This run uses the IHP SG13G2 PDK with a modified .lib file. The gates' delay, capacitance and power values were changed, so the results differ from those of the original IHP SG13G2. The other PDK files (.lef, .gds, wire RC) are unchanged.

<file path="src/rtl/seq_commit_scheduler_if.sv">
// Handshake bundle for seq_commit_scheduler.
//   alloc_*    : dispatch requests a sequence number (alloc_val/alloc_rdy),
//                granted number on alloc_seq_num.
//   complete_* : writeback reports a finished sequence number.
//   commit_*   : oldest instruction ready to retire (commit_val/commit_rdy),
//                commit_seq_num doubles as the ROB dequeue index.
//   in_flight  : allocated, not yet committed count.
// master = dispatch/writeback/retire side, slave = the scheduler.
interface seq_commit_scheduler_if #(
  parameter int unsigned p_seq_num_bits = 5
);
  logic                      alloc_val;
  logic                      alloc_rdy;
  logic [p_seq_num_bits-1:0] alloc_seq_num;
  logic                      complete_val;
  logic [p_seq_num_bits-1:0] complete_seq_num;
  logic                      commit_val;
  logic [p_seq_num_bits-1:0] commit_seq_num;
  logic                      commit_rdy;
  logic [p_seq_num_bits:0]   in_flight;

  modport master (
    output alloc_val,
    input  alloc_rdy,
    input  alloc_seq_num,
    output complete_val,
    output complete_seq_num,
    input  commit_val,
    input  commit_seq_num,
    output commit_rdy,
    input  in_flight
  );

  modport slave (
    input  alloc_val,
    output alloc_rdy,
    output alloc_seq_num,
    input  complete_val,
    input  complete_seq_num,
    output commit_val,
    output commit_seq_num,
    input  commit_rdy,
    output in_flight
  );
endinterface

</file>
<file path="src/rtl/seq_commit_scheduler.sv">
// In-order commit scheduler over a circular window of 2**p_seq_num_bits
// sequence numbers. Numbers are allocated at tail, marked done on writeback
// completion, and retired strictly in order from head.
// Ports:
//   clk : clock, all state updates on rising edge
//   rst : asynchronous active-low reset
//   bus : seq_commit_scheduler_if.slave (alloc / complete / commit handshakes,
//         in_flight count)
// All outputs are decoded from registered state only.
module seq_commit_scheduler #(
  parameter int unsigned p_seq_num_bits = 5
) (
  input logic                   clk,
  input logic                   rst,
  seq_commit_scheduler_if.slave bus
);

  localparam int unsigned depth_entries = 2 ** p_seq_num_bits;
  localparam logic [p_seq_num_bits:0] depth = {1'b1, {p_seq_num_bits{1'b0}}};

  logic [p_seq_num_bits-1:0] head;
  logic [p_seq_num_bits-1:0] tail;
  logic [p_seq_num_bits:0]   count;
  logic [depth_entries-1:0]  done;

  logic                      alloc_fire;
  logic                      commit_fire;
  logic                      complete_fire;
  logic [p_seq_num_bits-1:0] complete_offset;

  assign bus.alloc_rdy      = (count < depth);
  assign bus.alloc_seq_num  = tail;
  assign bus.commit_val     = (count != '0) && done[head];
  assign bus.commit_seq_num = head;
  assign bus.in_flight      = count;

  assign alloc_fire  = bus.alloc_val && bus.alloc_rdy;
  assign commit_fire = bus.commit_val && bus.commit_rdy;

  // Distance from head, modulo depth; in window iff below the live count.
  assign complete_offset = bus.complete_seq_num - head;
  assign complete_fire   = bus.complete_val && ({1'b0, complete_offset} < count);

  always_ff @(posedge clk or negedge rst) begin
    if (!rst) begin
      head  <= '0;
      tail  <= '0;
      count <= '0;
      done  <= '0;
    end else begin
      // Set first, clears after: a completion of head in its own commit cycle
      // and any stale bit at a freshly allocated tail both end up cleared.
      if (complete_fire) done[bus.complete_seq_num] <= 1'b1;
      if (alloc_fire)    done[tail]                 <= 1'b0;
      if (commit_fire)   done[head]                 <= 1'b0;

      if (alloc_fire)  tail <= tail + p_seq_num_bits'(1);
      if (commit_fire) head <= head + p_seq_num_bits'(1);

      case ({alloc_fire, commit_fire})
        2'b10:   count <= count + (p_seq_num_bits + 1)'(1);
        2'b01:   count <= count - (p_seq_num_bits + 1)'(1);
        default: count <= count;
      endcase
    end
  end

endmodule

</file>
<file path="src/flat_wrapper.sv">
// flat-port wrapper written by rule: the top's interface ports become plain ports
module seq_commit_scheduler_flat 
#(
  parameter int unsigned p_seq_num_bits = 5
)
  (clk, rst, bus_alloc_val, bus_alloc_rdy, bus_alloc_seq_num, bus_complete_val, bus_complete_seq_num, bus_commit_val, bus_commit_seq_num, bus_commit_rdy, bus_in_flight);
  seq_commit_scheduler_if #(.p_seq_num_bits(p_seq_num_bits)) bus_i ();
  input logic clk;
  input logic rst;
  input wire logic [$bits(bus_i.alloc_val)-1:0] bus_alloc_val;
  output wire logic [$bits(bus_i.alloc_rdy)-1:0] bus_alloc_rdy;
  output wire logic [$bits(bus_i.alloc_seq_num)-1:0] bus_alloc_seq_num;
  input wire logic [$bits(bus_i.complete_val)-1:0] bus_complete_val;
  input wire logic [$bits(bus_i.complete_seq_num)-1:0] bus_complete_seq_num;
  output wire logic [$bits(bus_i.commit_val)-1:0] bus_commit_val;
  output wire logic [$bits(bus_i.commit_seq_num)-1:0] bus_commit_seq_num;
  input wire logic [$bits(bus_i.commit_rdy)-1:0] bus_commit_rdy;
  output wire logic [$bits(bus_i.in_flight)-1:0] bus_in_flight;
  assign bus_i.alloc_val = bus_alloc_val;
  assign bus_alloc_rdy = bus_i.alloc_rdy;
  assign bus_alloc_seq_num = bus_i.alloc_seq_num;
  assign bus_i.complete_val = bus_complete_val;
  assign bus_i.complete_seq_num = bus_complete_seq_num;
  assign bus_commit_val = bus_i.commit_val;
  assign bus_commit_seq_num = bus_i.commit_seq_num;
  assign bus_i.commit_rdy = bus_commit_rdy;
  assign bus_in_flight = bus_i.in_flight;
  seq_commit_scheduler #(.p_seq_num_bits(p_seq_num_bits)) u_core (.clk(clk), .rst(rst), .bus(bus_i));
endmodule
</file>
<file path="config.mk">
export PLATFORM = ihp-sg13g2
export DESIGN_NAME = seq_commit_scheduler_flat
export DESIGN_NICKNAME = d
export VERILOG_FILES = /design/src/rtl/seq_commit_scheduler_if.sv /design/src/rtl/seq_commit_scheduler.sv /design/src/flat_wrapper.sv
export SDC_FILE = /design/constraint.sdc
export NUM_CORES = 1
export LEC_CHECK = 0
export BUFFER_PORTS_ARGS = -buffer_cell sg13g2_buf_2
export CELL_PAD_IN_SITES_DETAIL_PLACEMENT = 0
export CELL_PAD_IN_SITES_GLOBAL_PLACEMENT = 1
export CORE_MARGIN = 20
export CORE_UTILIZATION = 44
export CTS_CLUSTER_DIAMETER = 100
export CTS_CLUSTER_SIZE = 5
export DETAILED_ROUTE_END_ITERATION = 7
export LIB_FILES = /design/modified/sg13g2_stdcell_typ_1p20V_25C.lib
export PLACE_DENSITY_LB_ADDON = 0.1
export SYNTH_ARGS = -nofsm -noshare
export SYNTH_HDL_FRONTEND = slang
export SYNTH_SLANG_ARGS = --single-unit
export TNS_END_PERCENT = 1
</file>
<file path="constraint.sdc">
create_clock -name clk -period 2.95 [get_ports clk]
set_input_delay 0.59 -clock clk [delete_from_list [all_inputs] [get_ports clk]]
set_output_delay 0.59 -clock clk [all_outputs]
set_load 0.05 [all_outputs]
</file>
<file path="ihp-sg13g2_excerpts/config.mk">
# Some lines of ihp-sg13g2/config.mk
# The design's config.mk overrides what is set with ?=.
export DONT_USE_CELLS += \
sg13g2_lgcp_1 \
sg13g2_sighold \
sg13g2_slgcp_1 \
sg13g2_dfrbp_2
export CORE_MARGIN ?= 17.5
export PLACE_DENSITY ?= 0.65
export MIN_ROUTING_LAYER    ?= Metal2
export MAX_ROUTING_LAYER    ?= Metal5
</file>
<file path="ihp-sg13g2_excerpts/tech.lef">
# Some lines of ihp-sg13g2/lef/sg13g2_tech.lef
LAYER Metal1
  TYPE ROUTING ;
  DIRECTION HORIZONTAL ;
  PITCH 0.42 ;
  WIDTH 0.16 ;
END Metal1
LAYER Metal2
  TYPE ROUTING ;
  DIRECTION VERTICAL ;
  PITCH 0.48 ;
  WIDTH 0.20 ;
END Metal2
LAYER Metal3
  TYPE ROUTING ;
  DIRECTION HORIZONTAL ;
  PITCH 0.42 ;
  WIDTH 0.20 ;
END Metal3
LAYER Metal4
  TYPE ROUTING ;
  DIRECTION VERTICAL ;
  PITCH 0.48 ;
  WIDTH 0.20 ;
END Metal4
LAYER Metal5
  TYPE ROUTING ;
  DIRECTION HORIZONTAL ;
  PITCH 0.42 ;
  WIDTH 0.20 ;
END Metal5
# Some lines of ihp-sg13g2/lef/sg13g2_stdcell.lef
SITE CoreSite
  CLASS CORE ;
  SIZE 0.48 BY 3.78 ;
END CoreSite
</file>
<file path="ihp-sg13g2_excerpts/setRC.tcl">
# Some lines of ihp-sg13g2/setRC.tcl
# Resistance in kohm and capacitance in pF, per um of wire. Final timing uses extracted values instead.
set_layer_rc -layer Metal2 -resistance 2.53519E-03 -capacitance 1.69121E-04
set_layer_rc -layer Metal3 -resistance 1.54329E-03 -capacitance 1.82832E-04
set_layer_rc -layer Metal4 -resistance 6.31424E-04 -capacitance 1.66454E-04
set_layer_rc -layer Metal5 -resistance 6.84051E-04 -capacitance 8.57431E-05
set_wire_rc -signal -resistance 2.07259E-03 -capacitance 1.73072E-04
set_wire_rc -clock -resistance 2.48603E-03 -capacitance 1.44812E-04
</file>
<file path="ihp-sg13g2_excerpts/modified/cells.lib">
/* Modified .lib (not the original IHP SG13G2 values) */
/* An excerpt, not the whole library; the values are the modified ones that the flow read. It holds,
   for a selection of cell families, the type with the most instances after synthesis (run 1). It
   also covers part of the worst setup path after layout (run 1). Delay tables are given for some
   arcs of that path, cut to the rows and columns near its slews and loads. Where several tables fit
   an arc's edges, the slowest sets its delay; tables that set no delay on this path are left out.
   Further tables are examples, with their first few index points only. Everything else is left out.
   */
/* /design/modified/sg13g2_stdcell_typ_1p20V_25C.lib (modified) */
library (sg13g2_stdcell_typ_1p20V_25C) {
  delay_model : table_lookup;
  capacitive_load_unit (1,pf);
  leakage_power_unit : "1pW";
  time_unit : "1ns";
  voltage_unit : "1V";
  nom_voltage : 1.2;
  power_lut_template (POWER_7x7ds1) {
    variable_1 : input_transition_time;
    variable_2 : total_output_net_capacitance;
  }
  lu_table_template (TIMING_DELAY_7x7ds1) {
    variable_1 : input_net_transition;
    variable_2 : total_output_net_capacitance;
  }
  power_lut_template (passive_POWER_7x1ds1) {
    variable_1 : input_transition_time;
  }
  cell (sg13g2_a221oi_1) {
    area : 14.5152;
    cell_leakage_power : 131.02;
    pin (Y) {
      direction : "output";
      function : "!((A1*A2)+(B1*B2)+C1)";
      internal_power () {
        related_pin : "C1";
        rise_power (POWER_7x7ds1) {
          index_1 ("0.0186, 0.0966, 0.174");
          index_2 ("0.001, 0.0234");
          values ( \
            "0.00330084, 0.0035776", \
            "0.00317393, 0.00336593", \
            "0.00329315, 0.00337031" \
          );
        }
      }
    }
    pin (A1) {
      direction : "input";
      capacitance : 0.00231391;
      rise_capacitance : 0.00229417;
      fall_capacitance : 0.00233364;
    }
    pin (A2) {
      direction : "input";
      capacitance : 0.00234193;
      rise_capacitance : 0.00237959;
      fall_capacitance : 0.00230427;
    }
    pin (B1) {
      direction : "input";
      capacitance : 0.00228113;
      rise_capacitance : 0.00227464;
      fall_capacitance : 0.00228762;
    }
    pin (B2) {
      direction : "input";
      capacitance : 0.00235606;
      rise_capacitance : 0.00240649;
      fall_capacitance : 0.00230563;
    }
    pin (C1) {
      direction : "input";
      capacitance : 0.0022276;
      rise_capacitance : 0.00228803;
      fall_capacitance : 0.00216718;
    }
  }
  cell (sg13g2_a22oi_1) {
    area : 10.8486;
    pin (Y) {
      direction : "output";
      function : "!((A1*A2)+(B1*B2))";
      timing () {
        related_pin : "A2";
        timing_sense : negative_unate;
        timing_type : combinational;
        when : "(A1 * B1)";
        cell_rise (TIMING_DELAY_7x7ds1) {
          index_1 ("0.0966, 0.174, 0.3294");
          index_2 ("0.001, 0.0234, 0.039");
          values ( \
            "0.158186, 0.390895, 0.546638", \
            "0.190726, 0.439953, 0.596852", \
            "0.234531, 0.526489, 0.692799" \
          );
        }
      }
    }
    pin (A1) {
      direction : "input";
      capacitance : 0.00242082;
      rise_capacitance : 0.00240284;
      fall_capacitance : 0.00243879;
    }
    pin (A2) {
      direction : "input";
      capacitance : 0.00241464;
      rise_capacitance : 0.00245471;
      fall_capacitance : 0.00237458;
    }
    pin (B1) {
      direction : "input";
      capacitance : 0.00236954;
      rise_capacitance : 0.00247654;
      fall_capacitance : 0.00226255;
    }
    pin (B2) {
      direction : "input";
      capacitance : 0.002352;
      rise_capacitance : 0.00240146;
      fall_capacitance : 0.00230256;
    }
  }
  cell (sg13g2_and2_1) {
    area : 9.072;
    cell_leakage_power : 100.455;
    pin (X) {
      direction : "output";
      function : "(A*B)";
      timing () {
        related_pin : "B";
        timing_sense : positive_unate;
        timing_type : combinational;
        cell_fall (TIMING_DELAY_7x7ds1) {
          index_1 ("0.0186, 0.0966");
          index_2 ("0.001, 0.0234");
          values ( \
            "0.0743482, 0.142738", \
            "0.117813, 0.187571" \
          );
        }
      }
    }
    pin (A) {
      direction : "input";
      capacitance : 0.00183064;
      rise_capacitance : 0.00183195;
      fall_capacitance : 0.00182933;
    }
    pin (B) {
      direction : "input";
      capacitance : 0.00182601;
      rise_capacitance : 0.00186444;
      fall_capacitance : 0.00178757;
    }
  }
  cell (sg13g2_buf_1) {
    area : 7.2576;
    cell_leakage_power : 83.8409;
    pin (X) {
      direction : "output";
      function : "A";
      timing () {
        related_pin : "A";
        timing_sense : positive_unate;
        timing_type : combinational;
        cell_rise (TIMING_DELAY_7x7ds1) {
          index_1 ("0.0186, 0.0966, 0.174");
          index_2 ("0.001, 0.0234, 0.039");
          values ( \
            "0.057156, 0.132612, 0.182725", \
            "0.0954204, 0.171612, 0.221806", \
            "0.119356, 0.196396, 0.246494" \
          );
        }
      }
    }
    pin (A) {
      direction : "input";
      capacitance : 0.00196915;
      rise_capacitance : 0.00199468;
      fall_capacitance : 0.00194362;
    }
  }
  cell (sg13g2_dfrbpq_1) {
    area : 48.9888;
    cell_leakage_power : 454.359;
    pin (Q) {
      direction : "output";
      function : "IQ";
      timing () {
        related_pin : "CLK";
        timing_sense : non_unate;
        timing_type : rising_edge;
        cell_rise (TIMING_DELAY_7x7ds1) {
          index_1 ("0.0186, 0.0966");
          index_2 ("0.0234, 0.039, 0.0648");
          values ( \
            "0.221556, 0.264872, 0.336742", \
            "0.259702, 0.303134, 0.374646" \
          );
        }
      }
    }
    pin (CLK) {
      direction : "input";
      capacitance : 0.00196647;
      rise_capacitance : 0.00210824;
      fall_capacitance : 0.00180108;
      internal_power () {
        rise_power (passive_POWER_7x1ds1) {
          index_1 ("0.0186, 0.0966");
          values ( \
            "0.0108259, 0.0104473" \
          );
        }
      }
    }
    pin (D) {
      direction : "input";
      capacitance : 0.00100793;
      rise_capacitance : 0.00100077;
      fall_capacitance : 0.0010151;
    }
    pin (RESET_B) {
      direction : "input";
      capacitance : 0.00361153;
      rise_capacitance : 0.00361858;
      fall_capacitance : 0.00360565;
    }
    ff (IQ,IQN) {
      clear : "RESET_B'";
      clocked_on : "CLK";
      next_state : "D";
    }
  }
  cell (sg13g2_inv_1) {
    area : 5.4432;
    cell_leakage_power : 45.3623;
    pin (Y) {
      direction : "output";
      function : "!(A)";
      timing () {
        related_pin : "A";
        timing_sense : negative_unate;
        timing_type : combinational;
        cell_rise (TIMING_DELAY_7x7ds1) {
          index_1 ("0.0186, 0.0966");
          index_2 ("0.001, 0.0234");
          values ( \
            "0.0242663, 0.100178", \
            "0.0470034, 0.150307" \
          );
        }
      }
    }
    pin (A) {
      direction : "input";
      capacitance : 0.0029248;
      rise_capacitance : 0.00297758;
      fall_capacitance : 0.00287202;
    }
  }
  cell (sg13g2_mux2_1) {
    area : 18.144;
    cell_leakage_power : 192.144;
    pin (X) {
      direction : "output";
      function : "(!S*A0)+(S*A1)";
      timing () {
        related_pin : "A0";
        timing_sense : positive_unate;
        timing_type : combinational;
        cell_rise (TIMING_DELAY_7x7ds1) {
          index_1 ("0.0186, 0.0966");
          index_2 ("0.001, 0.0234, 0.039");
          values ( \
            "0.122865, 0.232691, 0.301725", \
            "0.178094, 0.288438, 0.357622" \
          );
        }
      }
    }
    pin (A0) {
      direction : "input";
      capacitance : 0.00255811;
      rise_capacitance : 0.00259717;
      fall_capacitance : 0.00251903;
    }
    pin (A1) {
      direction : "input";
      capacitance : 0.00265384;
      rise_capacitance : 0.00269275;
      fall_capacitance : 0.00261493;
    }
    pin (S) {
      direction : "input";
      capacitance : 0.00464629;
      rise_capacitance : 0.00468886;
      fall_capacitance : 0.00460371;
    }
  }
  cell (sg13g2_nand2_1) {
    area : 7.2576;
    cell_leakage_power : 49.5598;
    pin (Y) {
      direction : "output";
      function : "!(A*B)";
      timing () {
        related_pin : "B";
        timing_sense : negative_unate;
        timing_type : combinational;
        cell_rise (TIMING_DELAY_7x7ds1) {
          index_1 ("0.174, 0.3294");
          index_2 ("0.001, 0.0234, 0.039");
          values ( \
            "0.0758286, 0.193315, 0.250071", \
            "0.0966597, 0.255704, 0.326603" \
          );
        }
      }
    }
    pin (A) {
      direction : "input";
      capacitance : 0.00259734;
      rise_capacitance : 0.00263488;
      fall_capacitance : 0.0025598;
    }
    pin (B) {
      direction : "input";
      capacitance : 0.00268031;
      rise_capacitance : 0.00278643;
      fall_capacitance : 0.00257418;
    }
  }
  cell (sg13g2_nor2b_1) {
    area : 9.072;
    cell_leakage_power : 66.4316;
    pin (Y) {
      direction : "output";
      function : "!(A+!B_N)";
      timing () {
        related_pin : "A";
        timing_sense : negative_unate;
        timing_type : combinational;
        cell_rise (TIMING_DELAY_7x7ds1) {
          index_1 ("0.0186, 0.0966");
          index_2 ("0.001, 0.0234");
          values ( \
            "0.0589877, 0.280707", \
            "0.0972843, 0.339611" \
          );
        }
      }
    }
    pin (A) {
      direction : "input";
      capacitance : 0.00216338;
      rise_capacitance : 0.00221806;
      fall_capacitance : 0.00210869;
    }
    pin (B_N) {
      direction : "input";
      capacitance : 0.00167679;
      rise_capacitance : 0.00169914;
      fall_capacitance : 0.00165445;
    }
  }
  cell (sg13g2_o21ai_1) {
    area : 9.072;
    cell_leakage_power : 100.046;
    pin (Y) {
      direction : "output";
      function : "!((A1+A2)*B1)";
      timing () {
        related_pin : "A1";
        timing_sense : negative_unate;
        timing_type : combinational;
        cell_fall (TIMING_DELAY_7x7ds1) {
          index_1 ("0.0966, 0.174, 0.3294");
          index_2 ("0.001, 0.0234");
          values ( \
            "0.130318, 0.314268", \
            "0.159997, 0.36721", \
            "0.198417, 0.453097" \
          );
        }
      }
      internal_power () {
        related_pin : "B1";
        rise_power (POWER_7x7ds1) {
          index_1 ("0.0186, 0.0966, 0.174");
          index_2 ("0.001, 0.0234, 0.039");
          values ( \
            "0.00158805, 0.00206962, 0.00206247", \
            "0.00144423, 0.0018483, 0.00188484", \
            "0.00158327, 0.00171265, 0.00184052" \
          );
        }
      }
    }
    pin (A1) {
      direction : "input";
      capacitance : 0.00236009;
      rise_capacitance : 0.00242493;
      fall_capacitance : 0.00229524;
    }
    pin (A2) {
      direction : "input";
      capacitance : 0.00233842;
      rise_capacitance : 0.00246928;
      fall_capacitance : 0.00220756;
    }
    pin (B1) {
      direction : "input";
      capacitance : 0.00224674;
      rise_capacitance : 0.00230973;
      fall_capacitance : 0.00218375;
    }
  }
  cell (sg13g2_or4_1) {
    area : 14.5152;
    cell_leakage_power : 88.1174;
    pin (X) {
      direction : "output";
      function : "(A+B+C+D)";
      timing () {
        related_pin : "A";
        timing_sense : positive_unate;
        timing_type : combinational;
        cell_rise (TIMING_DELAY_7x7ds1) {
          index_1 ("0.0186, 0.0966");
          index_2 ("0.001, 0.0234, 0.039");
          values ( \
            "0.0952455, 0.193439, 0.25574", \
            "0.155988, 0.253966, 0.316288" \
          );
        }
      }
    }
    pin (A) {
      direction : "input";
      capacitance : 0.00269136;
      rise_capacitance : 0.00270506;
      fall_capacitance : 0.00267767;
    }
    pin (B) {
      direction : "input";
      capacitance : 0.00259704;
      rise_capacitance : 0.00263354;
      fall_capacitance : 0.00256054;
    }
    pin (C) {
      direction : "input";
      capacitance : 0.00256297;
      rise_capacitance : 0.00261598;
      fall_capacitance : 0.00250996;
    }
    pin (D) {
      direction : "input";
      capacitance : 0.00247758;
      rise_capacitance : 0.00258603;
      fall_capacitance : 0.00236913;
    }
  }
  cell (sg13g2_xnor2_1) {
    area : 14.5152;
    cell_leakage_power : 93.4882;
    pin (Y) {
      direction : "output";
      function : "!(A^B)";
      timing () {
        related_pin : "A";
        timing_sense : non_unate;
        timing_type : combinational;
        cell_rise (TIMING_DELAY_7x7ds1) {
          index_1 ("0.0186, 0.0966");
          index_2 ("0.001, 0.0234, 0.039");
          values ( \
            "0.0592917, 0.203192, 0.301218", \
            "0.0893122, 0.238255, 0.336678" \
          );
        }
      }
    }
    pin (A) {
      direction : "input";
      capacitance : 0.00505961;
      rise_capacitance : 0.00508948;
      fall_capacitance : 0.00502974;
    }
    pin (B) {
      direction : "input";
      capacitance : 0.00457948;
      rise_capacitance : 0.00459865;
      fall_capacitance : 0.00456031;
    }
  }
}
</file>
The following results are with the modified .lib, not the original.
## The excerpt's cells in the synthesized netlist (run 1)

Cells by type:

| cell type | count | total area (um^2) |
|---|---|---|
| o21ai_1 | 55 | 499.0 |
| dfrbpq_1 | 48 | 2351.5 |
| nand2_1 | 44 | 319.3 |
| inv_1 | 43 | 234.1 |
| a221oi_1 | 35 | 508.0 |
| xnor2_1 | 15 | 217.7 |
| nor2b_1 | 13 | 117.9 |
| and2_1 | 11 | 99.8 |
| a22oi_1 | 8 | 86.8 |
| buf_1 | 7 | 50.8 |
| mux2_1 | 4 | 72.6 |
| or4_1 | 2 | 29.0 |
| types not in the excerpt (22) | 88 | 1030.6 |
| all cells | 373 | 5617.1 |

## Cell delays on the worst setup path of the routed design (run 1)

Extracted parasitics: loads include the wires, and delays are computed at the effective capacitance, not at the whole load.

| start of the path | value |
|---|---|
| path kind | register -> output |
| launch clock arrival | 0.2621 ns |

Arc by arc:

| cell type | timing arc | edge in and out | wire delay to the input (ns) | input slew (ns) | fanout | load capacitance (pF) | arc delay (ns) | output arrival (ns) |
|---|---|---|---|---|---|---|---|---|
| dfrbpq_1 | CLK->Q | rise->rise | 0.0000 | 0.0468 | 5 | 0.0276 | 0.2467 | 0.5088 |
| buf_2 | A->X | rise->rise | 0.0006 | 0.1177 | 8 | 0.0307 | 0.1683 | 0.6777 |
| buf_1 | A->X | rise->rise | 0.0005 | 0.0846 | 8 | 0.0316 | 0.1918 | 0.8700 |
| o21ai_1 | A1->Y | rise->fall | 0.0005 | 0.1549 | 1 | 0.0038 | 0.1783 | 1.0488 |
| a22oi_1 | A2->Y | fall->rise | 0.0000 | 0.1009 | 1 | 0.0068 | 0.2205 | 1.2693 |
| nand4_1 | B->Y | rise->fall | 0.0001 | 0.1901 | 2 | 0.0124 | 0.2522 | 1.5216 |
| nand2_1 | B->Y | fall->rise | 0.0002 | 0.2060 | 1 | 0.0055 | 0.1056 | 1.6274 |
| o21ai_1 | B1->Y | rise->fall | 0.0001 | 0.0779 | 1 | 0.0035 | 0.1044 | 1.7319 |
| and2_1 | B->X | fall->fall | 0.0000 | 0.0909 | 1 | 0.0037 | 0.1231 | 1.8550 |
| buf_2 | A->X | fall->fall | 0.0000 | 0.0319 | 1 | 0.0532 | 0.1562 | 2.0112 |

| end of the path | value |
|---|---|
| arrival time | 2.0118 ns |
| required time | 2.3600 ns |
| setup slack | 0.3482 ns |

The following results are with the modified .lib, not the original.
==> run_results.csv, run 1 <==
group,metric,value,unit
cts,clkTransAtPathRegs,0.05,ns
sta,fin_crit,2.60,ns
global_routing,antenna_found_initial,0,
finish,final_nets,435,
critical_path,crit_arrival,2.01,ns
cts,clkLatencyLatePin,0.27,ns
finish,layout.cells.non_filler,423,
cts,cts_tree,"built",
finish,syn_to_final_growth,6.30,%
drt,dr_total_vias,2818,
global_routing,grt_pass1_wl,19100,um
floorplanning,die-area,0.0234,mm2
synthesis,ys.warnings.count,1,
floorplanning,io_pins,28,
floorplanning,start_util,45.4,%
cts,cts.sinks,48,
power_and_ir_drop,power_density,345,mW/mm2
synthesis,synthesis.nets,383,
drt,first_pass_iters,5,
critical_path,worst_path_max_delay_cell,"dfrbpq_1",
critical_path,cpPeakStageDelay,0.25,ns
placement,hpwl,9330,um
global_routing,grt_max_degree,9,
cts,postCtsSetupBuffers,0,
floorplanning,core,0.0124,mm2
run,drv_cap,0,
synthesis,synth_cell_types,34,
hold_path,hold_path.class,"reg -> reg",
critical_path,crit_family,"buffers and inverters",
drt,metal3_length,5960,um
synthesis,syn_area_per_cell,15.1,um2
drt,drc,0,
global_routing,grt_pass1_vias,2904,
finish,drive_above_1_share,10.6,%
sta,hold_violations,0,
run_status,status,"completed",
synthesis,syn-cell-area,0.00562,mm2
floorplanning,rows,29,
cts,holdBufCountCts,0,
placement,io_buffer_count,27,
sta,rsz0062_at_grt,"no",
critical_path,worstPathCellList,"buf_2 -> buf_1 -> o21ai_1 -> a22oi_1 -> nand4_1 -> nand2_1 -> o21ai_1 -> and2_1 -> buf_2",
cts,htreeDepth,3,
sta,finalSetupViolCount,0,
cts,cts-root-buf,"buf_4",
sta,final-max-slew-violation-count,0,
finish,final_cell_area,0.00597,mm2
synthesis,synth_seq_area_share,41.9,%
drt,avgRoutedWirePerCell,28.9,um
floorplanning,die_w,153,um
hold_path,holdPathStages,1,
critical_path,crit_path_max_fanout,8,
critical_path,reg2reg_depth,10,
sta,drv_fanout,0,
placement,placement.cell_area,0.00584,mm2
critical_path,path_class,"reg -> out",
synthesis,synthCells,373,
critical_path,critical_path_depth,9,
synthesis,ys_seq_elements,48,
cts,cts_max_path_buffers,2,
sta,final.period_utilization,88.2,%
placement,dp_cells,414,
global_routing,grt-ovfl-total,0,
power_and_ir_drop,peakVddDrop,2.65,mV
sta,skew,0.00962,ns
critical_path,crit_buf_inv,3,
drt,drtIter0Drc,170,
drt,avgViaCountPerCell,6.66,
critical_path,end_kind,"output port",
sta,tightest_slew,0.594,ns
placement,place_congestion,0.485,
floorplanning,fp.dieH,153,um
drt,wl_metal2,5780,um
critical_path,start_kind,"register",
drt,antenna_left,0,
cts,cts_made_buffers,9,
drt,dr_wl_metal4,482,um
floorplanning,tap_cells,0,
drt,wl,12200,um
critical_path,crit_required,2.36,ns
cts,cts_resized,0,
sta,max_freq,384,MHz
sta,tns,0,ns
finish,fillers,757,
sta,slew-limit-headroom,76.3,%
global_routing,grt_use_total,7.19,%
power_and_ir_drop,leakagePower,280,nW
finish,insertedDiodeCount,0,
==> metrics by stage <==
step / util (%) / power [mW] / hold WS (ns) / worst slack, ns
floorplan: - / 1.63 / 0.328 / 0.716
global placement: 47.2 / 1.83 / 0.303 / 0.250
detailed placement: 47.2 / 1.83 / 0.310 / 0.173
CTS: 48.3 / 2.07 / 0.324 / 0.343
global route: 48.3 / 2.16 / 0.333 / 0.151
finish: 48.3 / 2.06 / 0.319 / 0.348
==> metal layers <==
metal / share of wire (%) / global-route usage, % / vias up
Metal3: 49 / 12.3 / 77
Metal5: 0 / 0 / -
Metal1: - / - / 1453
Metal2: 47 / 17.0 / 1288
Metal4: 3.9 / 0 / 0
==> cells by family (layout without fill, tap and decap cells) <==
logic type / after synthesis / after routing / synth area share, %
AND/OR/NAND/NOR: 133 / 133 / 20.8
flip-flops: 48 / 48 / 41.9
buffers and inverters: 64 / 114 / 9.11
AO/OA/AOI/OAI: 102 / 102 / 20.4
XOR/XNOR: 20 / 20 / 5.17
multiplexers: 6 / 6 / 2.65
==> power by group <==
group	internal, mW	switching (mW)	total [mW]
Sequential	1.00	0.0849	1.08
Clock	0.118	0.125	0.243
Combinational	0.271	0.460	0.732
Total	1.39	0.670	2.06
==> final timing paths <==
kind | from | end | slack [ns]
worst min register to register | u_core.bus.alloc_seq_num[1]$_DFFE_PN0P_ | u_core.bus.alloc_seq_num[1]$_DFFE_PN0P_ | 0.32
worst min-delay path | u_core.bus.alloc_seq_num[1]$_DFFE_PN0P_ | u_core.bus.alloc_seq_num[1]$_DFFE_PN0P_ | 0.32
max in group asynchronous | rst | u_core.bus.commit_seq_num[1]$_DFFE_PN0P_ | 1.67
worst max register to register | u_core.bus.commit_seq_num[1]$_DFFE_PN0P_ | u_core.done[18]$_DFF_PN0_ | 0.43
worst max-delay path | u_core.bus.commit_seq_num[1]$_DFFE_PN0P_ | bus_commit_val | 0.35
min in group asynchronous | rst | u_core.bus.alloc_seq_num[2]$_DFFE_PN0P_ | 0.54
==> layout make-up <==
cell class              count  area, um2  share of cell area [%]
multi-input cells         261       2750                    46.1
flip-flops and latches     48       2350                    39.4
repair buffers             62        501                    8.39
inverters                  43        234                    3.92
clock buffers               9        131                    2.19
==> flip-flops by register name, summed over array words and instances, names as in the netlist <==
name / count
u_core.bus.alloc_seq_num: 5
u_core.bus.in_flight: 6
u_core.done: 32
u_core.bus.commit_seq_num: 5
==> cell usage after synthesis, drive strengths merged <==
library cell  count  area share, %
a21o              1           0.23
a21oi             3           0.68
a221oi           35            9.0
a22oi             8            1.5
and2             11            1.8
and3              2           0.45
and4              2           0.52
buf              21            4.9
dfrbpq           48             42
inv              43            4.2
mux2              4            1.3
mux4              2            1.4
nand2            44            5.7
nand2b           10            1.7
nand3            14            2.3
nand3b            1           0.23
nand4             4           0.78
nor2             14            1.9
nor2b            15            2.6
nor3             10            1.6
o21ai            55            8.9
or2               2           0.36
or3               2           0.45
or4               2           0.52
xnor2            15            3.9
xor2              5            1.3
==> layout by cell type (no fill, tap or decap), types with 2 or more instances in the layout <==
master and instances:
buf_1 34, dfrbpq_1 48, buf_2 28, nand2_1 44, and2_1 11, o21ai_1 55, nor3_1 10, and4_1 2
or4_1 2, mux2_1 4, nor2b_1 13, buf_4 9, xor2_1 5, nor2_1 12, a22oi_1 8, a21oi_2 2
or3_1 2, mux4_1 2, inv_1 43, nand4_1 4, xnor2_1 15, nor2b_2 2, and3_1 2, nand3_1 14
nand2b_1 9, a221oi_1 35, nor2_2 2
==> worst reg2reg max path: cells and delay by family, from the launching register on <==
family	cells	stage delay [ns]
and+or+nand+nor	1	0.25
DFF	1	0.25
AOI/OAI and AO/OA	7	1.43
buffers and inverters	2	0.43
(Power assumes the default switching activity.)
==> run 2: changes to the inputs <==
Settings changed: PLACE_DENSITY from default to 0.82, PLACE_DENSITY_LB_ADDON 0.1 to default.
The following results are with the modified .lib, not the original.
==> run_results.csv, run 2 (synthesis gave the netlist of run 1 again) <==
group,metric,value,unit
finish,syn_to_final_growth,6.07,%
finish,layout_commonest_cell,"o21ai_1",
drt,first_pass_iters,4,
global_routing,grt-ovfl-total,0,
cts,cts-root-buf,"buf_4",
drt,antenna_left,0,
global_routing,busiest_layer,"Metal2",
sta,final-max-slew-violation-count,0,
floorplanning,die_w,153,um
power_and_ir_drop,leakagePower,281,nW
drt,wl,12000,um
global_routing,grt_use_total,7.11,%
global_routing,grt_max_degree,9,
run_status,status,"completed",
power_and_ir_drop,peakVddDrop,3.48,mV
sta,tightest_slew,0.669,ns
critical_path,reg2reg_depth,10,
drt,avgViaCountPerCell,6.82,
global_routing,grtUsagemetal2,17.6,%
critical_path,end_kind,"output port",
global_routing,grt_pass1_vias,2849,
critical_path,crit_arrival,2.18,ns
sta,fin_crit,2.77,ns
cts,clkTransAtPathRegs,0.05,ns
finish,final_cell_mix,"o21ai_1, dfrbpq_1, nand2_1",
cts,cts_resized,0,
cts,cts.sinks,48,
placement,dp_cells,412,
run,drv_cap,0,
critical_path,crit_path_max_fanout,7,
drt,dr_total_vias,2871,
power_and_ir_drop,power_density,344,mW/mm2
floorplanning,io_pins,28,
sta,hold_violations,0,
placement,io_buffer_count,27,
critical_path,start_kind,"register",
drt,drtIter0Drc,191,
drt,avgRoutedWirePerCell,28.5,um
cts,cts_made_buffers,9,
cts,cts_tree,"built",
floorplanning,core,0.0124,mm2
global_routing,gr-usage-metal4,0.0975,%
floorplanning,tap_cells,0,
global_routing,grt_util_metal3,11.5,%
floorplanning,die-area,0.0234,mm2
drt,dr_wl_metal4,566,um
sta,whs,0.321,ns
floorplanning,fp.dieH,153,um
sta,final.period_utilization,93.8,%
drt,wl_metal2,5720,um
sta,tns,0,ns
finish,largest_reg_flops,32,
floorplanning,rows,29,
finish,final_nets,433,
sta,rsz0062_at_grt,"no",
cts,postCtsSetupBuffers,0,
cts,htreeDepth,3,
global_routing,antenna_found_initial,0,
finish,layout.cells.non_filler,421,
sta,slew-limit-headroom,73.3,%
hold_path,holdPathStages,1,
hold_path,hold_path.class,"reg -> reg",
cts,holdBufCountCts,0,
drt,drc,0,
drt,metal3_length,5710,um
finish,insertedDiodeCount,0,
placement,place_congestion,0.486,
finish,regMostFlops,"u_core.done",
placement,hpwl,9230,um
sta,finalSetupViolCount,0,
floorplanning,start_util,45.4,%
finish,fillers,743,
sta,max_freq,362,MHz
global_routing,grt_pass1_wl,18900,um
critical_path,crit_required,2.36,ns
cts,clkLatencyLatePin,0.27,ns
sta,drv_fanout,0,
sta,skew,0.00831,ns
critical_path,path_class,"reg -> out",
cts,cts_max_path_buffers,2,
finish,drive_above_1_share,10.9,%
==> run 2: cell count changes in the layout (fill, tap and decap cells not counted) <==
cell   before  now
buf_1      34   31
buf_2      28   29
==> run 2: worst paths after layout <==
check / startpoint / end / slack [ns]
setup / recovery: u_core.bus.commit_seq_num[3]$_DFFE_PN0P_ / bus_commit_val / 0.18
hold / removal: u_core.bus.alloc_seq_num[0]$_DFFE_PN0P_ / u_core.bus.alloc_seq_num[0]$_DFFE_PN0P_ / 0.32
setup reg to reg: u_core.bus.commit_seq_num[1]$_DFFE_PN0P_ / u_core.bus.in_flight[5]$_DFFE_PN0P_ / 0.43
hold reg to reg: u_core.bus.alloc_seq_num[0]$_DFFE_PN0P_ / u_core.bus.alloc_seq_num[0]$_DFFE_PN0P_ / 0.32
max in group asynchronous: rst / u_core.bus.in_flight[2]$_DFFE_PN0P_ / 1.66
min in group asynchronous: rst / u_core.done[21]$_DFF_PN0_ / 0.53
==> run 2: worst max-delay path, cell delays in order, from the launching register on <==
cell and delay [ns]:
dfrbpq_1 0.24, inv_1 0.09, nor3_1 0.48, a22oi_1 0.38, and4_1 0.25, o21ai_1 0.16
and2_1 0.14, buf_2 0.16
==> run 2: power breakdown <==
part / switching [mW] / internal, mW
clock: 0.125 / 0.118
sequential: 0.0767 / 1.00
combinational: 0.462 / 0.270
==> run 2: per-layer routing <==
| layer | part of all wire [%] | vias up |
|---|---|---|
| Metal4 | 4.7 | 0 |
| Metal5 | 0 | - |
| Metal2 | 48 | 1331 |
| Metal3 | 48 | 95 |
| Metal1 | - | 1445 |
==> run 2: final cells by class <==
cell class	instances	area, um2	area share, %
clock buffer	9	131	2.19
inverter	43	234	3.93
multi-input combinational	261	2750	46.2
sequential	48	2350	39.5
timing repair buffer	60	488	8.19
==> run 2: metrics by stage <==
stage | setup slack (ns) | area [um2] | util [%] | total power, mW
6_report | 0.184 | 5960 | 48.2 | 2.05
3_5_place_dp | 0.162 | 5830 | 47.1 | 1.82
5_1_grt | 0.00425 | 5960 | 48.2 | 2.15
3_3_place_gp | 0.260 | 5830 | 47.1 | 1.81
2_1_floorplan | 0.716 | 5620 | - | 1.63
4_1_cts | 0.217 | 5960 | 48.2 | 2.06
==> run 3: changes to the inputs <==
Settings changed: BUFFER_PORTS_ARGS -buffer_cell sg13g2_buf_2 to -buffer_cell sg13g2_buf_4.
The following results are with the modified .lib, not the original.
==> run_results.csv, run 3 (synthesis gave the netlist of run 1 again) <==
group,metric,value,unit
run_status,status,"completed",
power_and_ir_drop,leakagePower,278,nW
drt,dr_wl_metal4,524,um
critical_path,path_class,"reg -> out",
finish,final_nets,432,
power_and_ir_drop,totalPowerFinal,2.09,mW
drt,wl,11900,um
placement,io_buffer_count,27,
drt,avgRoutedWirePerCell,28.2,um
drt,avgViaCountPerCell,6.71,
floorplanning,die-area,0.0234,mm2
placement,dp_cells,411,
placement,place_congestion,0.492,
critical_path,crit_arrival,2.06,ns
floorplanning,io_pins,28,
sta,skew,0.00865,ns
floorplanning,start_util,45.4,%
cts,cts.sinks,48,
floorplanning,core,0.0124,mm2
global_routing,grt_pass1_wl,18800,um
drt,wl_metal2,5640,um
power_and_ir_drop,power_density,343,mW/mm2
finish,regMostFlops,"u_core.done",
finish,final_cell_mix,"o21ai_1, dfrbpq_1, nand2_1",
sta,tns,0,ns
sta,tightest_slew,0.636,ns
sta,fin_crit,2.65,ns
run,drv_cap,0,
sta,rsz0062_at_grt,"no",
cts,cts-root-buf,"buf_4",
finish,layout_commonest_cell,"o21ai_1",
cts,cts_resized,0,
finish,syn_to_final_growth,8.56,%
drt,dr_total_vias,2820,
sta,hold_violations,0,
cts,clkTransAtPathRegs,0.05,ns
global_routing,antenna_found_initial,0,
cts,postCtsSetupBuffers,0,
floorplanning,die_w,153,um
finish,insertedDiodeCount,0,
global_routing,grt_pass1_vias,2832,
finish,fillers,737,
power_and_ir_drop,peakVddDrop,5.08,mV
sta,max_freq,377,MHz
sta,final.period_utilization,89.9,%
sta,final-max-slew-violation-count,0,
critical_path,end_kind,"output port",
critical_path,crit_required,2.36,ns
drt,antenna_left,0,
hold_path,hold_path.class,"reg -> reg",
finish,layout.cells.non_filler,420,
sta,finalSetupViolCount,0,
drt,metal3_length,5690,um
cts,clkLatencyLatePin,0.27,ns
floorplanning,rows,29,
finish,drive_above_1_share,10.7,%
finish,largest_reg_flops,32,
placement,hpwl,9010,um
critical_path,r2r_slack,0.49,ns
drt,highest_layer,"Metal4",
cts,cts_max_path_buffers,2,
sta,drv_fanout,0,
global_routing,grt_max_degree,9,
floorplanning,fp.dieH,153,um
drt,drtIter0Drc,175,
global_routing,grt_use_total,7.08,%
cts,cts_made_buffers,9,
drt,first_pass_iters,4,
cts,holdBufCountCts,0,
cts,htreeDepth,3,
sta,slew-limit-headroom,74.6,%
critical_path,start_kind,"register",
global_routing,grt-ovfl-total,0,
cts,cts_tree,"built",
drt,drc,0,
critical_path,crit_path_max_fanout,8,
floorplanning,tap_cells,0,
run 3: cell types whose count changed in the layout (fill, tap and decap cells not counted), sizes merged:
cell,change
buf,-1
run 3: critical path, cell delays in order, from the launching register on:
cell      delay (ns)
dfrbpq_1        0.27
buf_1           0.18
buf_1           0.21
o21ai_1         0.19
a22oi_1         0.24
nand4_1         0.27
nand2_1         0.09
o21ai_1         0.10
and2_1          0.12
buf_4           0.12
run 3: final cells by class:
cell class                 instances  area, um2  area share [%]
sequential                        48       2350            38.6
multi-input combinational        261       2760            45.2
timing repair buffer              59        624            10.2
inverter                          43        234            3.84
clock buffer                       9        131            2.14
run 3: power by group:
| group | switching (mW) | total [mW] | internal (mW) |
|---|---|---|---|
| logic | 0.457 | 0.771 | 0.314 |
| clock network | 0.121 | 0.240 | 0.118 |
| registers | 0.0834 | 1.08 | 1.00 |
| total | 0.661 | 2.09 | 1.43 |
run 3: final timing paths:
check                                                    startpoint                                      end  depth (start not counted)
max                        u_core.bus.commit_seq_num[1]$_DFFE_PN0P_                           bus_commit_val                          9
min                         u_core.bus.alloc_seq_num[0]$_DFFE_PN0P_  u_core.bus.alloc_seq_num[0]$_DFFE_PN0P_                          1
max reg2reg                u_core.bus.commit_seq_num[0]$_DFFE_PN0P_                u_core.done[29]$_DFF_PN0_                          9
min reg2reg                 u_core.bus.alloc_seq_num[0]$_DFFE_PN0P_  u_core.bus.alloc_seq_num[0]$_DFFE_PN0P_                          1
max in group asynchronous                                       rst  u_core.bus.alloc_seq_num[0]$_DFFE_PN0P_                          4
min in group asynchronous                                       rst                u_core.done[20]$_DFF_PN0_                          1
run 3: per-layer routing:
metal	GRT usage [%]	up-vias
Metal5	0	-
Metal4	0.0390	0
Metal3	12.0	93
Metal2	16.8	1282
Metal1	-	1445
run 3: stage by stage:
stage / hold WS [ns] / instance area, um2 / util, % / setup slack [ns]
final: 0.323 / 6100 / 49.3 / 0.299
after global routing: 0.345 / 6100 / 49.3 / 0.0470
after CTS: 0.326 / 6090 / 49.3 / 0.187
after detailed placement: 0.311 / 5960 / 48.2 / 0.246
after global placement: 0.301 / 5960 / 48.2 / 0.309
after floorplan: 0.328 / 5620 / - / 0.716
